This run uses the ASAP7 PDK with modified .lib files. The gates' delay, capacitance and power values were changed, so the results differ from those of the original ASAP7. The other PDK files (.lef, .gds, wire RC) are unchanged.

$ cat src/rtl/duty_slew_pkg.sv
// rtl/duty_slew_pkg.sv - shared state type and default parameters for duty_slew
// FAULT state exists only when DUTY_SLEW_FAULT_EN is defined.
package duty_slew_pkg;

    localparam int DEFAULT_DATA_WIDTH = 10;
    localparam int DEFAULT_STEP_SIZE  = 8;

    typedef enum logic [1:0] {
        ST_IDLE      = 2'd0,
        ST_RAMP_UP   = 2'd1,
        ST_RAMP_DOWN = 2'd2
`ifdef DUTY_SLEW_FAULT_EN
        ,
        ST_FAULT     = 2'd3
`endif
    } slew_state_e;

endpackage

$ cat src/rtl/duty_slew_if.sv
// rtl/duty_slew_if.sv - target handshake interface for duty_slew
interface duty_slew_if
    import duty_slew_pkg::*;
#(
    parameter int DataWidth = DEFAULT_DATA_WIDTH
) ();

    logic [DataWidth-1:0] target;
    logic                 targetValid;
    logic                 targetReady;

    modport master (output target, output targetValid, input targetReady);
    modport slave  (input target, input targetValid, output targetReady);

endinterface

$ cat src/rtl/duty_slew_period_tick.sv
// rtl/duty_slew_period_tick.sv - free-running period counter with end-of-period pulse
module period_tick
    import duty_slew_pkg::*;
#(
    parameter int DataWidth = DEFAULT_DATA_WIDTH
) (
    input  logic clk,
    input  logic rstN,
    output logic periodEnd
);

    logic [DataWidth-1:0] cnt_q;
    logic [DataWidth-1:0] cnt_d;

    assign cnt_d = cnt_q + DataWidth'(1);

    always_ff @(posedge clk or negedge rstN) begin
        if (!rstN) begin
            cnt_q <= '0;
        end else begin
            cnt_q <= cnt_d;
        end
    end

    assign periodEnd = (cnt_q == {DataWidth{1'b1}});

endmodule

$ cat src/rtl/duty_slew.sv
// rtl/duty_slew.sv - slew-limited PWM threshold ramp (top)
// Optional FAULT input/state enabled by DUTY_SLEW_FAULT_EN.
module duty_slew
    import duty_slew_pkg::*;
#(
    parameter int DataWidth = DEFAULT_DATA_WIDTH,
    parameter int StepSize  = DEFAULT_STEP_SIZE
) (
    input  logic                 clk,
    input  logic                 rstN,
`ifdef DUTY_SLEW_FAULT_EN
    input  logic                 faultN,
`endif
    duty_slew_if.slave           tgt_if,
    output logic [DataWidth-1:0] threshold,
    output logic                 busy,
    output logic                 periodEnd
);

    localparam logic [DataWidth-1:0] MAX_VAL = '1;
    localparam logic [DataWidth:0]   STEP    = (DataWidth+1)'(StepSize);

    slew_state_e          state_q, state_d;
    logic [DataWidth-1:0] thr_q, thr_d;
    logic [DataWidth-1:0] tgt_q, tgt_d;
    logic [DataWidth:0]   diff;

    period_tick #(.DataWidth(DataWidth)) u_tick (
        .clk       (clk),
        .rstN      (rstN),
        .periodEnd (periodEnd)
    );

    always_ff @(posedge clk or negedge rstN) begin
        if (!rstN) begin
            state_q <= ST_IDLE;
            thr_q   <= MAX_VAL;
            tgt_q   <= MAX_VAL;
        end else begin
            state_q <= state_d;
            thr_q   <= thr_d;
            tgt_q   <= tgt_d;
        end
    end

    // Distance is taken one bit wider so the final partial step snaps exactly.
    always_comb begin
        state_d = state_q;
        thr_d   = thr_q;
        tgt_d   = tgt_q;
        diff    = '0;
        case (state_q)
            ST_IDLE: begin
                if (tgt_if.targetValid) begin
                    tgt_d = tgt_if.target;
                    if (tgt_if.target > thr_q) begin
                        state_d = ST_RAMP_UP;
                    end else if (tgt_if.target < thr_q) begin
                        state_d = ST_RAMP_DOWN;
                    end
                end
            end
            ST_RAMP_UP: begin
                diff = {1'b0, tgt_q} - {1'b0, thr_q};
                if (periodEnd) begin
                    if (diff <= STEP) begin
                        thr_d   = tgt_q;
                        state_d = ST_IDLE;
                    end else begin
                        thr_d = thr_q + STEP[DataWidth-1:0];
                    end
                end
            end
            ST_RAMP_DOWN: begin
                diff = {1'b0, thr_q} - {1'b0, tgt_q};
                if (periodEnd) begin
                    if (diff <= STEP) begin
                        thr_d   = tgt_q;
                        state_d = ST_IDLE;
                    end else begin
                        thr_d = thr_q - STEP[DataWidth-1:0];
                    end
                end
            end
`ifdef DUTY_SLEW_FAULT_EN
            ST_FAULT: begin
                if (faultN) begin
                    state_d = ST_IDLE;
                end
            end
`endif
            default: begin
                state_d = ST_IDLE;
            end
        endcase
`ifdef DUTY_SLEW_FAULT_EN
        if (!faultN) begin
            state_d = ST_FAULT;
            thr_d   = MAX_VAL;
        end
`endif
    end

    assign tgt_if.targetReady = (state_q == ST_IDLE);
    assign busy               = (state_q == ST_RAMP_UP) || (state_q == ST_RAMP_DOWN);
    assign threshold          = thr_q;

endmodule

$ cat src/flat_wrapper.sv
// flat-port wrapper written by rule: the top's interface ports become plain ports
module duty_slew_flat import duty_slew_pkg::*;
#(
    parameter int DataWidth = DEFAULT_DATA_WIDTH,
    parameter int StepSize  = DEFAULT_STEP_SIZE
)
  (clk, rstN, threshold, busy, periodEnd, tgt_if_target, tgt_if_targetValid, tgt_if_targetReady);
  duty_slew_if #(.DataWidth(DataWidth)) tgt_if_i ();
  input  logic clk;
  input  logic rstN;
  output logic [DataWidth-1:0] threshold;
  output logic busy;
  output logic periodEnd;
  input wire logic [$bits(tgt_if_i.target)-1:0] tgt_if_target;
  input wire logic [$bits(tgt_if_i.targetValid)-1:0] tgt_if_targetValid;
  output wire logic [$bits(tgt_if_i.targetReady)-1:0] tgt_if_targetReady;
  assign tgt_if_i.target = tgt_if_target;
  assign tgt_if_i.targetValid = tgt_if_targetValid;
  assign tgt_if_targetReady = tgt_if_i.targetReady;
  duty_slew #(.DataWidth(DataWidth), .StepSize(StepSize)) u_core (.clk(clk), .rstN(rstN), .tgt_if(tgt_if_i), .threshold(threshold), .busy(busy), .periodEnd(periodEnd));
endmodule
$ cat config.mk
export PLATFORM = asap7
export DESIGN_NAME = duty_slew_flat
export DESIGN_NICKNAME = d
export VERILOG_FILES = /design/src/rtl/duty_slew_pkg.sv /design/src/rtl/duty_slew_if.sv /design/src/rtl/duty_slew_period_tick.sv /design/src/rtl/duty_slew.sv /design/src/flat_wrapper.sv
export SDC_FILE = /design/constraint.sdc
export NUM_CORES = 1
export LEC_CHECK = 0
export ABC_AREA = 0
export BUFFER_PORTS_ARGS = -buffer_cell BUFx2_ASAP7_75t_R
export CAP_MARGIN = 5
export CELL_PAD_IN_SITES_DETAIL_PLACEMENT = 0
export CELL_PAD_IN_SITES_GLOBAL_PLACEMENT = 2
export CORE_MARGIN = 2
export CORE_UTILIZATION = 41
export CORNER = TC
export DETAILED_ROUTE_END_ITERATION = 16
export HOLD_SLACK_MARGIN = 15.0
export PLACE_DENSITY = 0.86
export SYNTH_ARGS = -nofsm -noshare
export SYNTH_HDL_FRONTEND = slang
export SYNTH_SLANG_ARGS = --single-unit
export TC_NLDM_LIB_FILES = /design/modified/asap7sc7p5t_AO_RVT_TT_nldm_211120.lib /design/modified/asap7sc7p5t_INVBUF_RVT_TT_nldm_220122.lib /design/modified/asap7sc7p5t_OA_RVT_TT_nldm_211120.lib /design/modified/asap7sc7p5t_SIMPLE_RVT_TT_nldm_211120.lib /design/modified/asap7sc7p5t_SEQ_RVT_TT_nldm_220123.lib
$ cat constraint.sdc
# times in ps, capacitances in fF
create_clock -name clk -period 540 [get_ports clk]
set_clock_uncertainty 15 [all_clocks]
set_input_delay 54 -clock clk [delete_from_list [all_inputs] [get_ports clk]]
set_output_delay 54 -clock clk [all_outputs]
set_load 3 [all_outputs]
$ cat asap7_excerpts/config.mk
# Some lines of asap7/config.mk
# The design's config.mk overrides what is set with ?=.
export DONT_USE_CELLS          = *x1p*_ASAP7* *xp*_ASAP7*
export DONT_USE_CELLS          += SDF* ICG*
export IO_PLACER_H             ?= M4
export IO_PLACER_V             ?= M5
export MIN_ROUTING_LAYER       ?= M2
export MIN_CLK_ROUTING_LAYER   ?= M4
export MAX_ROUTING_LAYER       ?= M7
$ cat asap7_excerpts/tech.lef
# Some lines of asap7/lef/asap7_tech_1x_201209.lef
LAYER M2
  TYPE ROUTING ;
  DIRECTION HORIZONTAL ;
  WIDTH 0.018 ;
  PITCH 0.045 0.036 ;
END M2
LAYER M3
  TYPE ROUTING ;
  DIRECTION VERTICAL ;
  PITCH 0.036 ;
  WIDTH 0.018 ;
END M3
LAYER M4
  TYPE ROUTING ;
  DIRECTION HORIZONTAL ;
  PITCH 0.048 ;
  WIDTH 0.024 ;
END M4
LAYER M5
  TYPE ROUTING ;
  DIRECTION VERTICAL ;
  PITCH 0.048 ;
  WIDTH 0.024 ;
END M5
LAYER M6
  TYPE ROUTING ;
  DIRECTION HORIZONTAL ;
  PITCH 0.064 ;
  WIDTH 0.032 ;
END M6
LAYER M7
  TYPE ROUTING ;
  DIRECTION VERTICAL ;
  PITCH 0.064 ;
  WIDTH 0.032 ;
  TYPE ROUTING ;
  DIRECTION VERTICAL ;
END M7
# Some lines of asap7/lef/asap7sc7p5t_28_R_1x_220121a.lef
SITE asap7sc7p5t
  CLASS CORE ;
  SIZE 0.054 BY 0.270 ;
END asap7sc7p5t
$ cat asap7_excerpts/setRC.tcl
# Some lines of asap7/setRC.tcl
# kohm/um and fF/um, for estimates until the routed wires are extracted.
set_layer_rc -layer M2 -resistance 4.62311E-02 -capacitance 1.84542E-01
set_layer_rc -layer M3 -resistance 3.63251E-02 -capacitance 1.53955E-01
set_layer_rc -layer M4 -resistance 2.03083E-02 -capacitance 1.89434E-01
set_layer_rc -layer M5 -resistance 1.93005E-02 -capacitance 1.71593E-01
set_layer_rc -layer M6 -resistance 1.18619E-02 -capacitance 1.76146E-01
set_layer_rc -layer M7 -resistance 1.25311E-02 -capacitance 1.47030E-01
set_wire_rc -signal -resistance 3.23151E-02 -capacitance 1.73323E-01
set_wire_rc -clock -resistance 5.13971E-02 -capacitance 1.44549E-01
$ cat asap7_excerpts/modified/cells.lib
/* modified .lib: these are not the original PDK's values */
/* Excerpt of the modified library that the flow read. Cells: for some kinds of gate, the type with
   the most instances after synthesis (run 1). It also covers part of the worst setup path after
   synthesis (run 1). Delay tables are given for some arcs of that path, cut to the rows and columns
   near its slews and loads. Where several tables fit an arc's edges, the slowest sets its delay;
   tables that set no delay on this path are left out. Further tables are examples, with their first
   few index points only. Units and nominal conditions, the same in each file, are given once. Other
   cells, attributes and tables are omitted. */
/* /design/modified/asap7sc7p5t_AO_RVT_TT_nldm_211120.lib (modified) */
library (asap7sc7p5t_AO_RVT_TT_nldm_211120) {
  delay_model : table_lookup;
  capacitive_load_unit (1,ff);
  leakage_power_unit : "1pW";
  time_unit : "1ps";
  voltage_unit : "1V";
  nom_voltage : 0.7;
  lu_table_template (delay_template_7x7_x1) {
    variable_1 : input_net_transition;
    variable_2 : total_output_net_capacitance;
  }
  power_lut_template (power_template_7x7_x1) {
    variable_1 : input_transition_time;
    variable_2 : total_output_net_capacitance;
  }
  cell (AO21x1_ASAP7_75t_R) {
    area : 0.08748;
    leakage_power () {
      value : 202.626;
    }
    pin (Y) {
      direction : output;
      function : "(A1 * A2) + (B)";
      max_capacitance : 46.08;
      internal_power () {
        related_pin : "B";
        when : "(!A1 * !A2)";
        rise_power (power_template_7x7_x1) {
          index_1 ("5, 10");
          index_2 ("0.72, 1.44");
          values ( \
            "0.148576, 0.154535", \
            "0.142461, 0.148083" \
          );
        }
      }
    }
    pin (A1) {
      direction : input;
      capacitance : 0.461501;
    }
    pin (A2) {
      direction : input;
      capacitance : 0.473117;
    }
    pin (B) {
      direction : input;
      capacitance : 0.473712;
    }
  }
  cell (AO32x1_ASAP7_75t_R) {
    area : 0.11664;
    pin (Y) {
      direction : output;
      function : "(A1 * A2 * A3) + (B1 * B2)";
      max_capacitance : 46.08;
      timing () {
        related_pin : "A2";
        timing_sense : positive_unate;
        timing_type : combinational;
        when : "(A1 * A3 * B1 * !B2)";
        cell_rise (delay_template_7x7_x1) {
          index_1 ("10, 20, 40, 80");
          index_2 ("0.72, 1.44");
          values ( \
            "23.7815, 27.5423", \
            "26.1772, 29.9335", \
            "30.3309, 34.1626", \
            "36.3671, 40.2398" \
          );
        }
      }
    }
    pin (A1) {
      direction : input;
      capacitance : 0.416991;
    }
    pin (A2) {
      direction : input;
      capacitance : 0.346004;
    }
    pin (A3) {
      direction : input;
      capacitance : 0.386221;
    }
    pin (B1) {
      direction : input;
      capacitance : 0.367732;
    }
    pin (B2) {
      direction : input;
      capacitance : 0.33294;
    }
  }
}
/* /design/modified/asap7sc7p5t_INVBUF_RVT_TT_nldm_220122.lib (modified) */
library (asap7sc7p5t_INVBUF_RVT_TT_nldm_211120) {
  lu_table_template (delay_template_7x7_x1) {
    variable_1 : input_net_transition;
    variable_2 : total_output_net_capacitance;
  }
  cell (BUFx2_ASAP7_75t_R) {
    area : 0.0729;
    leakage_power () {
      value : 291.952;
    }
    pin (Y) {
      direction : output;
      function : "A";
      max_capacitance : 92.16;
      timing () {
        related_pin : "A";
        timing_sense : positive_unate;
        timing_type : combinational;
        cell_rise (delay_template_7x7_x1) {
          index_1 ("5, 10, 20");
          index_2 ("5.76, 11.52");
          values ( \
            "22.8257, 32.7814", \
            "24.4076, 34.304", \
            "27.1202, 37.0143" \
          );
        }
      }
    }
    pin (A) {
      direction : input;
      capacitance : 0.619764;
    }
  }
  cell (INVx1_ASAP7_75t_R) {
    area : 0.04374;
    leakage_power () {
      value : 89.0163;
    }
    pin (Y) {
      direction : output;
      function : "!A";
      max_capacitance : 46.08;
    }
    pin (A) {
      direction : input;
      capacitance : 0.768711;
    }
  }
  cell (INVx2_ASAP7_75t_R) {
    area : 0.05832;
    pin (Y) {
      direction : output;
      function : "!A";
      max_capacitance : 92.16;
      timing () {
        related_pin : "A";
        timing_sense : negative_unate;
        timing_type : combinational;
        cell_rise (delay_template_7x7_x1) {
          index_1 ("20, 40");
          index_2 ("1.44, 2.88, 5.76");
          values ( \
            "11.8456, 15.8565, 22.2351", \
            "15.9097, 21.4893, 29.758" \
          );
        }
      }
    }
    pin (A) {
      direction : input;
      capacitance : 1.47908;
    }
  }
}
/* /design/modified/asap7sc7p5t_OA_RVT_TT_nldm_211120.lib (modified) */
library (asap7sc7p5t_OA_RVT_TT_nldm_211120) {
  lu_table_template (delay_template_7x7_x1) {
    variable_1 : input_net_transition;
    variable_2 : total_output_net_capacitance;
  }
  cell (OA211x2_ASAP7_75t_R) {
    area : 0.11664;
    leakage_power () {
      value : 191.72;
    }
    pin (Y) {
      direction : output;
      function : "(A1 * B * C) + (A2 * B * C)";
      max_capacitance : 92.16;
      timing () {
        related_pin : "A1";
        timing_sense : positive_unate;
        timing_type : combinational;
        cell_rise (delay_template_7x7_x1) {
          index_1 ("5, 10");
          index_2 ("1.44, 2.88");
          values ( \
            "26.3097, 30.4967", \
            "27.7188, 31.9112" \
          );
        }
      }
    }
    pin (A1) {
      direction : input;
      capacitance : 0.605234;
    }
    pin (A2) {
      direction : input;
      capacitance : 0.640966;
    }
    pin (B) {
      direction : input;
      capacitance : 0.488327;
    }
    pin (C) {
      direction : input;
      capacitance : 0.501523;
    }
  }
}
/* /design/modified/asap7sc7p5t_SIMPLE_RVT_TT_nldm_211120.lib (modified) */
library (asap7sc7p5t_SIMPLE_RVT_TT_nldm_211120) {
  lu_table_template (delay_template_7x7_x1) {
    variable_1 : input_net_transition;
    variable_2 : total_output_net_capacitance;
  }
  power_lut_template (power_template_7x7_x1) {
    variable_1 : input_transition_time;
    variable_2 : total_output_net_capacitance;
  }
  cell (AND2x2_ASAP7_75t_R) {
    area : 0.08748;
    leakage_power () {
      value : 236.662;
    }
    pin (Y) {
      direction : output;
      function : "(A * B)";
      max_capacitance : 92.16;
      timing () {
        related_pin : "A";
        timing_sense : positive_unate;
        timing_type : combinational;
        cell_rise (delay_template_7x7_x1) {
          index_1 ("20, 40");
          index_2 ("2.88, 5.76, 11.52");
          values ( \
            "23.8314, 29.4335, 39.8861", \
            "27.2962, 32.9823, 43.467" \
          );
        }
      }
    }
    pin (A) {
      direction : input;
      capacitance : 0.396327;
    }
    pin (B) {
      direction : input;
      capacitance : 0.431584;
    }
  }
  cell (MAJx2_ASAP7_75t_R) {
    area : 0.13122;
    leakage_power () {
      value : 322.491;
    }
    pin (Y) {
      direction : output;
      function : "(A * B) + (A * C) + (B * C)";
      max_capacitance : 92.16;
      timing () {
        related_pin : "A";
        timing_sense : positive_unate;
        timing_type : combinational;
        cell_rise (delay_template_7x7_x1) {
          index_1 ("5, 10");
          index_2 ("1.44, 2.88, 5.76");
          values ( \
            "18.0994, 21.3111, 26.7643", \
            "19.3314, 22.5367, 27.9897" \
          );
        }
      }
    }
    pin (A) {
      direction : input;
      capacitance : 0.561761;
    }
    pin (B) {
      direction : input;
      capacitance : 1.06005;
    }
    pin (C) {
      direction : input;
      capacitance : 0.901469;
    }
  }
  cell (NAND2x1_ASAP7_75t_R) {
    area : 0.08748;
    leakage_power () {
      value : 114.957;
    }
    pin (Y) {
      direction : output;
      function : "(!A) + (!B)";
      max_capacitance : 46.08;
      timing () {
        related_pin : "A";
        timing_sense : negative_unate;
        timing_type : combinational;
        cell_rise (delay_template_7x7_x1) {
          index_1 ("5, 10, 20");
          index_2 ("0.72, 1.44");
          values ( \
            "6.33003, 8.13819", \
            "7.37642, 9.24394", \
            "9.60793, 11.4402" \
          );
        }
      }
      internal_power () {
        related_pin : "B";
        rise_power (power_template_7x7_x1) {
          index_1 ("5, 10");
          index_2 ("0.72, 1.44, 2.88");
          values ( \
            "0.33156, 0.34475, 0.355432", \
            "0.318517, 0.32885, 0.340803" \
          );
        }
      }
    }
    pin (A) {
      direction : input;
      capacitance : 0.861459;
    }
    pin (B) {
      direction : input;
      capacitance : 0.861588;
    }
  }
  cell (NOR2x1_ASAP7_75t_R) {
    area : 0.08748;
    leakage_power () {
      value : 87.8072;
    }
    pin (Y) {
      direction : output;
      function : "(!A * !B)";
      max_capacitance : 46.08;
      timing () {
        related_pin : "A";
        timing_sense : negative_unate;
        timing_type : combinational;
        cell_rise (delay_template_7x7_x1) {
          index_1 ("5, 10, 20");
          index_2 ("0.72, 1.44, 2.88");
          values ( \
            "7.12204, 9.27502, 13.5164", \
            "8.27587, 10.4459, 14.7093", \
            "10.1078, 12.5224, 16.8088" \
          );
        }
      }
    }
    pin (A) {
      direction : input;
      capacitance : 0.86117;
    }
    pin (B) {
      direction : input;
      capacitance : 0.874775;
    }
  }
  cell (OR3x1_ASAP7_75t_R) {
    area : 0.08748;
    leakage_power () {
      value : 166.949;
    }
    pin (Y) {
      direction : output;
      function : "(A) + (B) + (C)";
      max_capacitance : 46.08;
      timing () {
        related_pin : "C";
        timing_sense : positive_unate;
        timing_type : combinational;
        cell_fall (delay_template_7x7_x1) {
          index_1 ("10, 20, 40, 80, 160");
          index_2 ("0.72, 1.44, 2.88, 5.76");
          values ( \
            "30.8184, 34.631, 40.9383, 51.8165", \
            "33.0323, 36.8396, 43.1207, 54.0345", \
            "36.9414, 40.7863, 47.1109, 57.9939", \
            "42.5389, 46.547, 53.0913, 64.1634", \
            "50.8239, 55.1092, 62.0149, 73.4963" \
          );
        }
      }
    }
    pin (A) {
      direction : input;
      capacitance : 0.508698;
    }
    pin (B) {
      direction : input;
      capacitance : 0.475633;
    }
    pin (C) {
      direction : input;
      capacitance : 0.475879;
    }
  }
  cell (TIEHIx1_ASAP7_75t_R) {
    area : 0.04374;
    leakage_power () {
      value : 1.83258;
    }
    pin (H) {
      direction : output;
      function : "1";
    }
  }
  cell (XNOR2x2_ASAP7_75t_R) {
    area : 0.16038;
    leakage_power () {
      value : 520.381;
    }
    pin (Y) {
      direction : output;
      function : "(A * B) + (!A * !B)";
      max_capacitance : 92.16;
      timing () {
        related_pin : "A";
        timing_sense : positive_unate;
        timing_type : combinational;
        when : "B";
        cell_rise (delay_template_7x7_x1) {
          index_1 ("5, 10");
          index_2 ("1.44, 2.88");
          values ( \
            "16.5346, 19.3251", \
            "17.4064, 20.1965" \
          );
        }
      }
    }
    pin (A) {
      direction : input;
      capacitance : 1.16719;
    }
    pin (B) {
      direction : input;
      capacitance : 1.12842;
    }
  }
}
/* /design/modified/asap7sc7p5t_SEQ_RVT_TT_nldm_220123.lib (modified) */
library (asap7sc7p5t_SEQ_RVT_TT_nldm_220123) {
  lu_table_template (delay_template_7x7) {
    variable_1 : input_net_transition;
    variable_2 : total_output_net_capacitance;
  }
  power_lut_template (passive_power_template_7x1) {
    variable_1 : input_transition_time;
  }
  cell (DFFASRHQNx1_ASAP7_75t_R) {
    area : 0.37908;
    leakage_power () {
      value : 429.947;
    }
    pin (QN) {
      direction : output;
      function : "IQN";
      max_capacitance : 46.08;
      timing () {
        related_pin : "CLK";
        timing_sense : non_unate;
        timing_type : rising_edge;
        cell_fall (delay_template_7x7) {
          index_1 ("5, 10");
          index_2 ("1.44, 2.88, 5.76");
          values ( \
            "60.4583, 69.9047, 83.8711", \
            "62.2522, 71.7032, 85.6695" \
          );
        }
      }
    }
    pin (CLK) {
      direction : input;
      capacitance : 0.449012;
      internal_power () {
        when : "(!D * !RESETN * !SETN * !QN)";
        rise_power (passive_power_template_7x1) {
          index_1 ("5, 10");
          values ( \
            "0.339108, 0.335417" \
          );
        }
      }
    }
    pin (D) {
      direction : input;
      capacitance : 0.544829;
    }
    pin (RESETN) {
      direction : input;
      capacitance : 0.717596;
    }
    pin (SETN) {
      direction : input;
      capacitance : 1.04707;
    }
    ff (IQN,IQNN) {
      clear : "!SETN";
      clocked_on : "CLK";
      next_state : "!D";
      preset : "!RESETN";
    }
  }
}
# results with the modified .lib
* After elaboration in Yosys (flattened, before gate mapping) *
Index checks and enable logic that the tools add are counted.
W data, S select, Z words.

cells by class
  add/subtract/negate cells = 5
  $lt $le $gt $ge = 4
  equal/unequal tests = 9
  multiplexer cells = 13
  reduce and logical (&&, ||, !) cells = 6

operators with widths
  cell                     count
  $mux W10                 4
  $le A11 B4 Y1 const B    2
  $sub A10 B10 Y11         2
  $pmux W10 S2             1
  $mux W2                  7
  $add A10 B1 Y10 const B  1
  $add A10 B4 Y10 const B  1
  $eq A10 B10 Y1 const B   1
  $gt A10 B10 Y1           1
  $lt A10 B10 Y1           1
  $sub A10 B4 Y10 const B  1
  $ne A2 B2 Y1 const B     3
  $pmux W2 S3              1
  $reduce_and A6 Y1        1
  $ne A2 B1 Y1 const B     2
  $ne A3 B1 Y1 const B     1
  $reduce_and A3 Y1        1
  $eq A2 B1 Y1 const B     1
  $eq A2 B2 Y1 const B     1
  $logic_not A2 Y1         1
  $reduce_and A2 Y1        1
  $reduce_bool A2 Y1       1
  $logic_or A1 B1 Y1       1

storage, ports and cells
  register bits = 32
  bits of input ports = 13
  output and inout port bits = 13
  word-level logic and storage cells = 41

* Depth between registers and ports, before layout *
Gate-level depths: netlist (run 1).

  word-level depth = 5
  mapped depth = 12
  mapped depth without buffers = 10

* Cells and area by module *
A second synthesis (run 1) with hierarchy kept.

second synthesis, totals
  cells, all modules = 358
  area total of the unflattened synthesis = 47.239 µm²

by module, submodules not included
  module       times used  cells an instance  area each (µm²)  seq. area each (µm²)
  duty_slew    1           328                41.101           8.340
  period_tick  1           30                 6.138            3.791

* Least setup slack after synthesis (run 1) *
OpenSTA, ideal clock, no wires.

  path kind = reg-to-reg
  start = register u_core.u_tick.cnt_q[0]
  end = register u_core.thr_q[7], in the netlist u_core.threshold[7]
  setup time = 19.5 ps
  data arrival time = 398.6 ps
  data required time = 505.5 ps
  slack = 106.9 ps
  stages on the path, launching flop included = 11
  path buffers = 1
  period minus slack after synthesis = 433.1 ps
  cells stage by stage = DFFASRHQNx1 > OR3x1 > OR3x1 > OR3x1 > OR2x2 > OR3x1 > INVx2 > AND2x2 > BUFx2 > AO32x1 > AO21x2

between the ends
  word-level cells in the longest chain between the ends = 3
  elaborated cells between the ends (all ways) = 4
  classes of those cells = 3 x eq/ne; 1 x reduce/logical

RTL lines
  element                                 line                         RTL
  start, declared                         duty_slew_period_tick.sv:12  logic [DataWidth-1:0] cnt_q;
  start signal, assigned                  duty_slew_period_tick.sv:21  cnt_q <= cnt_d;
  $eq A10 B10 Y1 (*)                      duty_slew_period_tick.sv:25  assign periodEnd = (cnt_q == {DataWidth{1'b1}});
  named net periodEnd                     flat_wrapper.sv:13           output logic periodEnd;
  $ne A2 B2 Y1 (no source line)           n/a
  $reduce_and A3 Y1 (no source line) (*)  n/a
  end signal, assigned                    duty_slew.sv:41              thr_q <= thr_d;
  end, declared                           duty_slew.sv:24              logic [DataWidth-1:0] thr_q, thr_d;

The timed path passes the listed nets; every way through them passes the cells marked *.
A chain may end at the register's enable or synchronous reset.

* Worst setup path in the final report (run 1) *
  start = register u_core.thr_q[2], in the netlist u_core.threshold[2]
  end = register u_core.thr_q[3], in the netlist u_core.threshold[3]

between the ends
  word-level cells in the longest chain between the ends = 5
  elaborated cells between the ends (all ways) = 11
  classes of those cells = 4 x add/sub; 2 x order compare; 5 x mux

RTL lines
  element                                     line                              RTL
  $sub A10 B10 Y11, on equally long branches  duty_slew.sv:75, duty_slew.sv:64
  $le A11 B4 Y1, on equally long branches     duty_slew.sv:77, duty_slew.sv:66
  $mux W10, on equally long branches          duty_slew.sv:77, duty_slew.sv:66
  $mux W10, on equally long branches          duty_slew.sv:76, duty_slew.sv:65
  $pmux W10 S2 (*)                            duty_slew.sv:52                   case (state_q)

Every way passes the cells marked *; elsewhere a longest branch is shown, timed or not. The select of a mux whose other input is x is not followed.

* The excerpt's cells in the synthesized netlist (run 1) *
instances and area
  cell              count  area (µm²)
  NAND2x1           33     2.887
  DFFASRHQNx1       32     12.131
  AO21x1            32     2.799
  INVx1             24     1.050
  AND2x2            22     1.925
  OR3x1             19     1.662
  XNOR2x2           17     2.726
  NOR2x1            17     1.487
  OA211x2           16     1.866
  BUFx2             12     0.875
  AO32x1            6      0.700
  INVx2             6      0.350
  MAJx2             4      0.525
  TIEHIx1           1      0.044
  other types (25)  131    16.913
  total             372    47.939

* Cell delays on the worst setup path before layout (run 1) *
OpenSTA, ideal clock, no wires.

start of the path
  path kind = reg-to-reg
  launch clock arrival = 0.0 ps

arc by arc
  cell         timing arc  transitions   slew at the input (ps)  fanout  load capacitance (fF)  arc delay (ps)  output arrival (ps)
  DFFASRHQNx1  CLK to QN   rise to fall  0.0                     4       3.36                   70.4            70.4
  OR3x1        C to Y      fall to fall  42.8                    4       2.89                   47.6            118.0
  OR3x1        C to Y      fall to fall  28.2                    3       2.81                   44.5            162.5
  OR3x1        C to Y      fall to fall  27.6                    3       1.99                   40.7            203.2
  OR2x2        B to Y      fall to fall  22.1                    3       2.36                   31.9            235.1
  OR3x1        C to Y      fall to fall  15.4                    4       3.43                   44.2            279.3
  INVx2        A to Y      fall to rise  31.7                    4       4.90                   24.4            303.7
  AND2x2       A to Y      rise to rise  30.0                    4       3.07                   25.9            329.7
  BUFx2        A to Y      rise to rise  16.9                    10      5.98                   26.7            356.3
  AO32x1       A2 to Y     rise to rise  25.7                    1       0.47                   26.0            382.4
  AO21x2       B to Y      rise to rise  12.5                    1       0.54                   16.2            398.6

end of the path
  data arrival time = 398.6 ps
  data required time = 505.5 ps
  slack = 106.9 ps

# results with the modified .lib
==> qor.yml, run 1 <==
endpoint_kind: "register"
fin_util: 0.483
drive_gt1_frac: 0.387
postSynthCellCount: 372
vias_per_cell: 7.30
cts_max_path_buffers: 2
p_comb_frac: 0.619
critPathArrivalTime_ps: 498
grt_pass1_wl_um: 1680
path_clk_slew_ps: 19
p_seq_frac: 0.223
first_pass_iters: 3
reg2reg_slack_ps: 68
path_cells: "INVx2, AO22x1, AO32x1, OA211x2, OR3x1, AND5x1, AO21x1, AND2x4, OR3x1, OA211x2"
numCtsBuffers: 5
hold_viol: 0
min_period_ps: 472
ff_latch_area_um2: 12.1
ys_warn_count: 1
clock_latency_ps: 49
power.density_nw_per_um2: 9590
cpPeakStageDelay_ps: 94
first_global_vias: 3336
cp.required_ps: 566
ir_worst_vdd_mv: 3.49
swShare: 0.379
intPower_mw: 0.325
crit_family: "compound AO/OA/AOI/OAI gates"
ys_seq_area_frac: 0.253
post-route-period-util: 0.874
avgSynthCellArea_um2: 0.129
ios: 26
p_clk_frac: 0.157
drv_cap: 0
multi_input_area_um2: 33.1
grt_setup_unrepaired: "no"
critPathLaunchType: "register"
syn2layout_area_growth_pct: 14.0
diodes: 0
dieWidth_um: 14.8
worst_path_max_delay_cell: "DFFASRHQNx1"
grt_overflow: 0
die_y_um: 14.8
setup_violations: 0
grt_start_max_net_pins: 33
fin_tns_setup_ps: 0
port_buffers: 25
cts_sinks: 32
hold_class: "input pin to register"
ant_nets: 0
wirelength_um: 1070
num_vias: 3759
core.rowCount: 39
nNetsFinal: 449
cp_num_buf_inv: 1
place.gp.congestion: 0.585
p_leak_nw: 72.2
worstMarginPinSlew_ps: 158
report.final.slew_viol_count: 0
relSlewSlack: 0.505
fmax_mhz: 2120
dp_hpwl_um: 845
power_switching_mw: 0.199
run_status: "completed"
die_area_um2: 219
synth_seq_cells: 32
syn-cell-area_um2: 47.9
core_area_um2: 113
path_class: "register to register"
cts_root_buf: "BUFx4"
initialDrtViolationCount: 70
nFillCells: 616
grt_usage: 0.0591
wire_per_inst_um: 2.07
drc: 0
ctsHtreeMaxLevel: 2
cp_max_fo: 8
cts_tree: "built"
start_util: 0.424
ys_types: 39
[worst paths after layout]
| kind | from | to | depth (start not counted) |
|---|---|---|---|
| max | u_core.threshold[2] | u_core.threshold[3] | 10 |
| min | tgt_if_target[0] | u_core.tgt_q[0] | 4 |
| max reg2reg | u_core.threshold[2] | u_core.threshold[3] | 10 |
| min reg2reg | u_core.u_tick.cnt_q[0] | u_core.u_tick.cnt_q[0] | 0 |
| max in group asynchronous | rstN | u_core.tgt_q[0] | 2 |
| min in group asynchronous | rstN | u_core.u_tick.cnt_q[1] | 2 |
[cells by family (layout without fill, tap and decap cells)]
kind of cell | count (synthesis) | in the layout | synth area share
buffers and inverters | 47 | 81 | 0.0566
other | 1 | 32 | 0.000912
AO/OA/AOI/OAI | 127 | 127 | 0.324
adder cells (fa/ha/maj) | 4 | 4 | 0.0109
flip-flops | 32 | 32 | 0.253
AND/OR/NAND/NOR | 128 | 128 | 0.244
XOR/XNOR | 33 | 33 | 0.110
[repair_timing]
item                                   CTS  global route
setup buffers                            0             0
hold buffers                            10             0
endpoints found under the hold margin   21             0
resized for setup                        0             0
[cell type report]
cell class / instances / share of cell area
multi-input combinational: 292 / 0.605
clock buffer: 8 / 0.0205
tap: 78 / 0.0416
sequential: 32 / 0.222
timing repair buffer: 43 / 0.0595
inverter: 30 / 0.0256
tie: 32 / 0.0256
[routing by layer]
metal / vias up / wire [um] / GRT usage
M4: 23 / 86 / 0.0162
M7: - / 0 / 0
M6: 0 / 0 / 0
M1: 1433 / - / -
M5: 0 / 30 / 0.0147
M2: 2093 / 444 / 0.145
M3: 210 / 506 / 0.112
[cell usage in the layout (no fill, tap or decap), types with 7 or more instances in the layout]
master,n
BUFx2,35
NAND2x1,33
AO21x1,32
DFFASRHQNx1,32
TIEHIx1,32
INVx1,24
AND2x2,22
OR3x1,19
NOR2x1,17
XNOR2x2,17
OA21x2,16
XOR2x2,16
OA211x2,16
AND3x1,16
OAI21x1,13
AO22x1,9
AOI21x1,9
BUFx3,8
OA31x2,7
AND4x1,7
[flip-flops by register name, indices dropped and copies added, names as in the netlist]
name                 flops
u_core.state_q           2
u_core.tgt_q            10
u_core.threshold        10
u_core.u_tick.cnt_q     10
[synth_stat cells]
cell type	instances	share of area
TIEHIx1	1	0.00091
AND2x2	22	0.040
XOR2x2	16	0.054
AO21x2	1	0.0021
BUFx3	5	0.0091
AO221x1	4	0.012
AO222x2	1	0.0036
AO211x2	2	0.0097
AO32x1	6	0.015
AOI21x1	9	0.022
DFFASRHQNx1	32	0.25
OR4x1	3	0.0064
XNOR2x2	17	0.057
OR2x2	4	0.0073
NOR2x1	17	0.031
OAI21x1	13	0.032
BUFx2	12	0.018
AND5x1	2	0.0049
MAJx2	4	0.011
OA222x2	1	0.0036
OA22x2	2	0.0061
OR5x1	1	0.0024
NOR3x1	2	0.0067
NAND3x1	1	0.0033
OA211x2	16	0.039
AOI22x1	4	0.012
OA21x2	16	0.034
INVx2	6	0.0073
AO22x1	9	0.025
OR3x1	19	0.035
NAND2x1	33	0.060
AO31x2	2	0.0097
AO21x1	32	0.058
INVx1	24	0.022
AND3x1	16	0.029
AOI221x1	2	0.0085
AND2x4	1	0.0030
AND4x1	7	0.015
OA31x2	7	0.032
[stage by stage]
step	setup WS [ps]	total power, mW	area, um2	std cells	hold WS, ps
floorplan	107	0.407	49.3	403	11.3
global placement	83.5	0.441	52.8	497	45.6
detailed placement	79.5	0.441	52.8	497	47.3
CTS	73.3	0.526	54.6	515	17.9
global route	58.5	0.543	54.6	515	18.5
finish	68.0	0.524	54.6	515	19.1
[worst min-delay path: stages]
cell and delay, ps:
BUFx2 15, INVx1 8, NAND2x1 5, OA21x2 15
[power groups by stage]
| stage | combinational, mW | clock, mW | sequential (mW) |
|---|---|---|---|
| 2_1_floorplan | 0.297 | 0 | 0.109 |
| 3_3_place_gp | 0.322 | 0 | 0.119 |
| 3_5_place_dp | 0.322 | 0 | 0.119 |
| 4_1_cts | 0.325 | 0.0843 | 0.117 |
| 5_1_grt | 0.339 | 0.0860 | 0.118 |
| 6_report | 0.325 | 0.0825 | 0.117 |
No activity file was read; power rests on OpenSTA's default activity.
==> run 2, diff against run 1 <==
--- a/config.mk
+++ b/config.mk
@@ -11,11 +11,12 @@
 export CELL_PAD_IN_SITES_DETAIL_PLACEMENT = 0
 export CELL_PAD_IN_SITES_GLOBAL_PLACEMENT = 2
 export CORE_MARGIN = 2
-export CORE_UTILIZATION = 41
+export CORE_UTILIZATION = 34
 export CORNER = TC
+export CTS_BUF_LIST = BUFx4_ASAP7_75t_R BUFx8_ASAP7_75t_R BUFx16f_ASAP7_75t_R
 export DETAILED_ROUTE_END_ITERATION = 16
 export HOLD_SLACK_MARGIN = 15.0
-export PLACE_DENSITY = 0.86
+export PLACE_DENSITY = 0.74
 export SYNTH_ARGS = -nofsm -noshare
 export SYNTH_HDL_FRONTEND = slang
 export SYNTH_SLANG_ARGS = --single-unit
# results with the modified .lib
==> qor.yml, run 2 (synthesis results as in run 1) <==
die_y_um: 15.9  # +7.2%
dp_cells: 504  # +1.4%
crit_start: "u_core.threshold[2]"
report.final.slew_viol_count: 0  # unchanged
post_cts_resized: 0  # unchanged
vias_per_cell: 7.18  # -1.7%
cp.required_ps: 570  # +3 ps
cts_tree: "built"
drive_gt1_frac: 0.385  # -0.00141
grt_setup_unrepaired: "no"
cts_max_path_buffers: 2  # unchanged
wire_per_inst_um: 2.16  # +4.3%
use_m2: 0.124  # -0.0216
numCtsBuffers: 5  # unchanged
clock_latency_ps: 49  # about the same
core_area_um2: 137  # +21%
cts_root_buf: "BUFx4"
dp_hpwl_um: 874  # +3.4%
cts_hold_buf: 10  # unchanged
reg2reg_slack_ps: 71  # +3 ps
power.density_nw_per_um2: 9470  # -1.3%
syn2layout_area_growth_pct: 14.0  # unchanged
dieWidth_um: 15.9  # +7.2%
reg2reg_depth: 10  # unchanged
worstMarginPinSlew_ps: 159  # +0.178 ps
hold_class: "input pin to register"
path_class: "register to register"
drv_cap: 0  # unchanged
first_pass_iters: 3  # unchanged
wirelength_um: 1130  # +5.7%
fin_util: 0.400  # -0.0831
final_cell_mix: "BUFx2 (35), NAND2x1 (33), AO21x1 (32), DFFASRHQNx1 (32), TIEHIx1 (32)"
grt_busiest_layer: "M2"
ir_worst_vdd_mv: 2.55  # -27%
setup_ws_ps: 71.1  # +3.16 ps
initialDrtViolationCount: 62  # -11%
p_leak_nw: 71.1  # -1.4%
ant_nets: 0  # unchanged
start_util: 0.351  # -0.0729
fin_cells: 522  # +1.4%
grt_usage: 0.0549  # -0.00419
run_status: "completed"
globalRoutem3Util: 0.117  # +0.00526
num_vias: 3747  # -0.32%
rr_endpoint: "u_core.threshold[3]"
die_area_um2: 252  # +15%
grt_overflow: 0  # unchanged
crit_path_end: "u_core.threshold[3]"
place.gp.congestion: 0.549  # -6.1%
core.rowCount: 43  # +10%
min_from: "tgt_if_target[0]"
r2r-start: "u_core.threshold[2]"
fmax_mhz: 2130  # +0.67%
grt.m4_usage: 0.00980  # -0.00640
nNetsFinal: 448  # -0.22%
endpoint_kind: "register"
post-route-period-util: 0.868  # -0.00584
cp_max_fo: 8  # unchanged
layout_commonest_cell: "BUFx2"
grt_start_max_net_pins: 33  # unchanged
post-cts-setup-buffer-count: 0  # unchanged
ctsHtreeMaxLevel: 2  # unchanged
min_period_ps: 469  # -3.16 ps
diodes: 0  # unchanged
critPathLaunchType: "register"
drc: 0  # unchanged
critPathArrivalTime_ps: 498  # about the same
fin_tns_setup_ps: 0  # unchanged
port_buffers: 25  # unchanged
relSlewSlack: 0.505  # -0.000557
grt_pass1_wl_um: 1770  # +5.4%
ios: 26  # unchanged
hold_viol: 0  # unchanged
path_clk_slew_ps: 19  # about the same
place_ws_ps: 75.9  # -3.57 ps
cts_sinks: 32  # unchanged
first_global_vias: 3379  # +1.3%
setup_violations: 0  # unchanged
-- run 2: routing by layer --
layer,part of all wire,wire [um]
M2,0.41,465
M3,0.51,573
M4,0.050,57
M5,0.028,32
M6,0,0
M7,0,0
-- run 2: where the power goes --
| part | switching, mW | internal, mW |
|---|---|---|
| sequential | 0.0296 | 0.0879 |
| combinational | 0.146 | 0.181 |
| clock | 0.0290 | 0.0440 |
| total | 0.204 | 0.313 |
-- run 2: critical path: stages (launching register included) --
cell	delay [ps]
DFFASRHQNx1	95
INVx2	27
AO22x1	35
AO32x1	44
OA211x2	38
OR3x1	28
AND5x1	24
AO21x1	50
AND2x4	37
OR3x1	32
OA211x2	36
-- run 2: worst min path at each step --
stage | to | slack, ps | depth (start not counted)
2_1_floorplan | u_core.tgt_q[0] | 11 | 0
3_3_place_gp | u_core.u_tick.cnt_q[0] | 46 | 0
3_5_place_dp | u_core.u_tick.cnt_q[0] | 48 | 0
4_1_cts | u_core.tgt_q[0] | 16 | 4
5_1_grt | u_core.tgt_q[0] | 16 | 4
6_report | u_core.tgt_q[0] | 17 | 4
-- run 2: per-stage QoR --
stage | power, mW | hold WS (ps) | area (um2)
after floorplan | 0.407 | 11.3 | 49.3
after global placement | 0.443 | 46.4 | 52.9
after detailed placement | 0.443 | 47.5 | 52.9
after CTS | 0.518 | 16.0 | 54.6
after global routing | 0.536 | 16.4 | 54.6
final | 0.517 | 17.4 | 54.6
-- run 2: cell type report --
cell class	instances	area (um2)
Clock buffer	6	0.831
Inverter	30	1.40
Timing Repair Buffer	42	3.16
Multi-Input combinational cell	292	33.1
Fill cell	722	82.0
Tie cell	32	1.40
Sequential cell	32	12.1
Clock inverter	2	0.146
Tap cell	86	2.51
==> run 3, diff against run 2 <==
==> constraint.sdc (replaced) <==
# times in ps, capacitances in fF
create_clock -name clk -period 580 [get_ports clk]
set_clock_uncertainty 15 [all_clocks]
set_input_delay 58 -clock clk [delete_from_list [all_inputs] [get_ports clk]]
set_output_delay 58 -clock clk [all_outputs]
set_load 3 [all_outputs]
# results with the modified .lib
==> qor.yml, run 3 (synthesis results as in run 1) <==
run_status: "completed"
p_leak_nw: 68.5  # -3.7%
dp_hpwl_um: 876  # +0.22%
wl_m3_um: 563  # -1.7%
diodes: 0  # unchanged
endpoint_kind: "register"
core_area_um2: 137  # unchanged
post_cts_resized: 0  # unchanged
dieWidth_um: 15.9  # unchanged
numCtsBuffers: 5  # unchanged
place_ws_ps: 110  # +33.8 ps
drt-m2-wl_um: 442  # -4.9%
critPathArrivalTime_ps: 503  # +5 ps
place.gp.congestion: 0.571  # +4.0%
cp_max_fo: 8  # unchanged
p_comb_frac: 0.656  # +0.024
p_seq_frac: 0.238  # +0.011
layout_commonest_cell: "NAND2x1"
port_buffers: 25  # unchanged
power.density_nw_per_um2: 8540  # -9.8%
post-route-period-util: 0.817  # -0.0514
holdWs_ps: 16.3  # -1.07 ps
syn2layout_area_growth_pct: 12.3
swShare: 0.403  # +0.00862
ir_worst_vdd_mv: 1.72  # -32%
cp.required_ps: 609  # +40 ps
hold_viol: 0  # unchanged
start_util: 0.351  # unchanged
setup_violations: 0  # unchanged
worstMarginPinSlew_ps: 153  # -5.35 ps
wl_m4_um: 64  # +12%
setup_ws_ps: 106  # +35.1 ps
relSlewSlack: 0.521  # +0.0167
core.rowCount: 43  # unchanged
grt_overflow: 0  # unchanged
ant_nets: 0  # unchanged
hold_class: "input pin to asynchronous set/reset pin"
cts_root_buf: "BUFx4"
fmax_mhz: 2110  # -1.0%
grt_pass1_wl_um: 1740  # -1.3%
grt_setup_unrepaired: "no"
final_cell_mix: "NAND2x1 (33), AO21x1 (32), DFFASRHQNx1 (32), TIEHIx1 (32), BUFx2 (30)"
path_class: "register to register"
grt_usage: 0.0538  # -0.00111
min_period_ps: 474  # +4.90 ps
grt_start_max_net_pins: 33  # unchanged
nNetsFinal: 441  # -1.6%
vias_per_cell: 7.24  # +0.82%
ctsHtreeMaxLevel: 2  # unchanged
cts_sinks: 32  # unchanged
die_area_um2: 252  # unchanged
intPower_mw: 0.274  # -12%
ios: 26  # unchanged
clock_latency_ps: 49  # about the same
power_switching_mw: 0.185  # -9.2%
critPathLaunchType: "register"
first_global_vias: 3397  # +0.53%
report.final.slew_viol_count: 0  # unchanged
fin_tns_setup_ps: 0  # unchanged
drive_gt1_frac: 0.375  # -0.0100
die_y_um: 15.9  # unchanged
num_vias: 3727  # -0.53%
first_pass_iters: 2  # -1
p_clk_frac: 0.106  # -0.035
cts_max_path_buffers: 2  # unchanged
wirelength_um: 1100  # -2.6%
drc: 0  # unchanged
cts_tree: "built"
path_clk_slew_ps: 19  # about the same
initialDrtViolationCount: 67  # +8.1%
drv_cap: 0  # unchanged
wire_per_inst_um: 2.14  # -1.2%
==> run 3: changes by cell type in the layout (fill, tap and decap cells not counted), sizes merged <==
cell	before	now
INV	32	33
BUF	48	40
==> run 3: worst max-delay path, stage by stage, from the launching register on <==
cell and delay, ps:
DFFASRHQNx1 90, INVx1 39, AO22x1 36, AO32x1 44, OA211x2 38, OR3x1 28, AND5x1 24, AO21x1 50
AND2x4 37, OR3x1 32, OA211x2 36
==> run 3: per-layer routing <==
metal  global-route usage  part of all wire  vias to the layer above
M1                      -                 -                     1417
M2                  0.119              0.40                     2131
M3                  0.114              0.51                      154
M4                 0.0133             0.058                       25
M5                 0.0127             0.027                        0
M6                      0                 0                        0
M7                      0                 0                        -
==> run 3: power by group through the flow <==
stage	clock, mW	sequential (mW)	combinational [mW]
global placement	0	0.111	0.301
global route	0.0521	0.112	0.315
floorplan	0	0.102	0.277
detailed placement	0	0.112	0.300
CTS	0.0502	0.110	0.302
finish	0.0486	0.109	0.302
==> run 3: final cells by class <==
cell class,count,area [um2]
inverter,30,1.40
clock buffer,5,0.510
sequential,32,12.1
multi-input combinational,292,33.1
tap,86,2.51
timing repair buffer,35,2.62
fill,733,82.9
tie,32,1.40
clock inverter,3,0.190
==> run 3: stage by stage <==
step | std cells | cell area, um2 | total power, mW | util
3_3_place_gp | 502 | 52.8 | 0.412 | 0.386
2_1_floorplan | 403 | 49.3 | 0.379 | -
4_1_cts | 514 | 53.7 | 0.462 | 0.393
5_1_grt | 515 | 53.8 | 0.478 | 0.394
6_report | 515 | 53.8 | 0.460 | 0.394
3_5_place_dp | 502 | 52.8 | 0.412 | 0.386
==> run 3: what timing repair did <==
action / CTS / global route
setup buffers: 0 / 0
hold endpoints to repair: 4 / 1
hold buffers: 4 / 1
==> run 3: path summary, 6_finish.rpt <==
check	startpoint	end	slack, ps	cells after the start
worst max-delay path	u_core.threshold[3]	u_core.threshold[3]	106	10
worst min-delay path	rstN	u_core.u_tick.cnt_q[5]	16	1
worst max register to register	u_core.threshold[3]	u_core.threshold[3]	106	10
worst min register to register	u_core.u_tick.cnt_q[0]	u_core.u_tick.cnt_q[0]	50	0
max in group asynchronous	rstN	u_core.tgt_q[5]	460	1
min in group clk	tgt_if_target[4]	u_core.tgt_q[4]	18	2
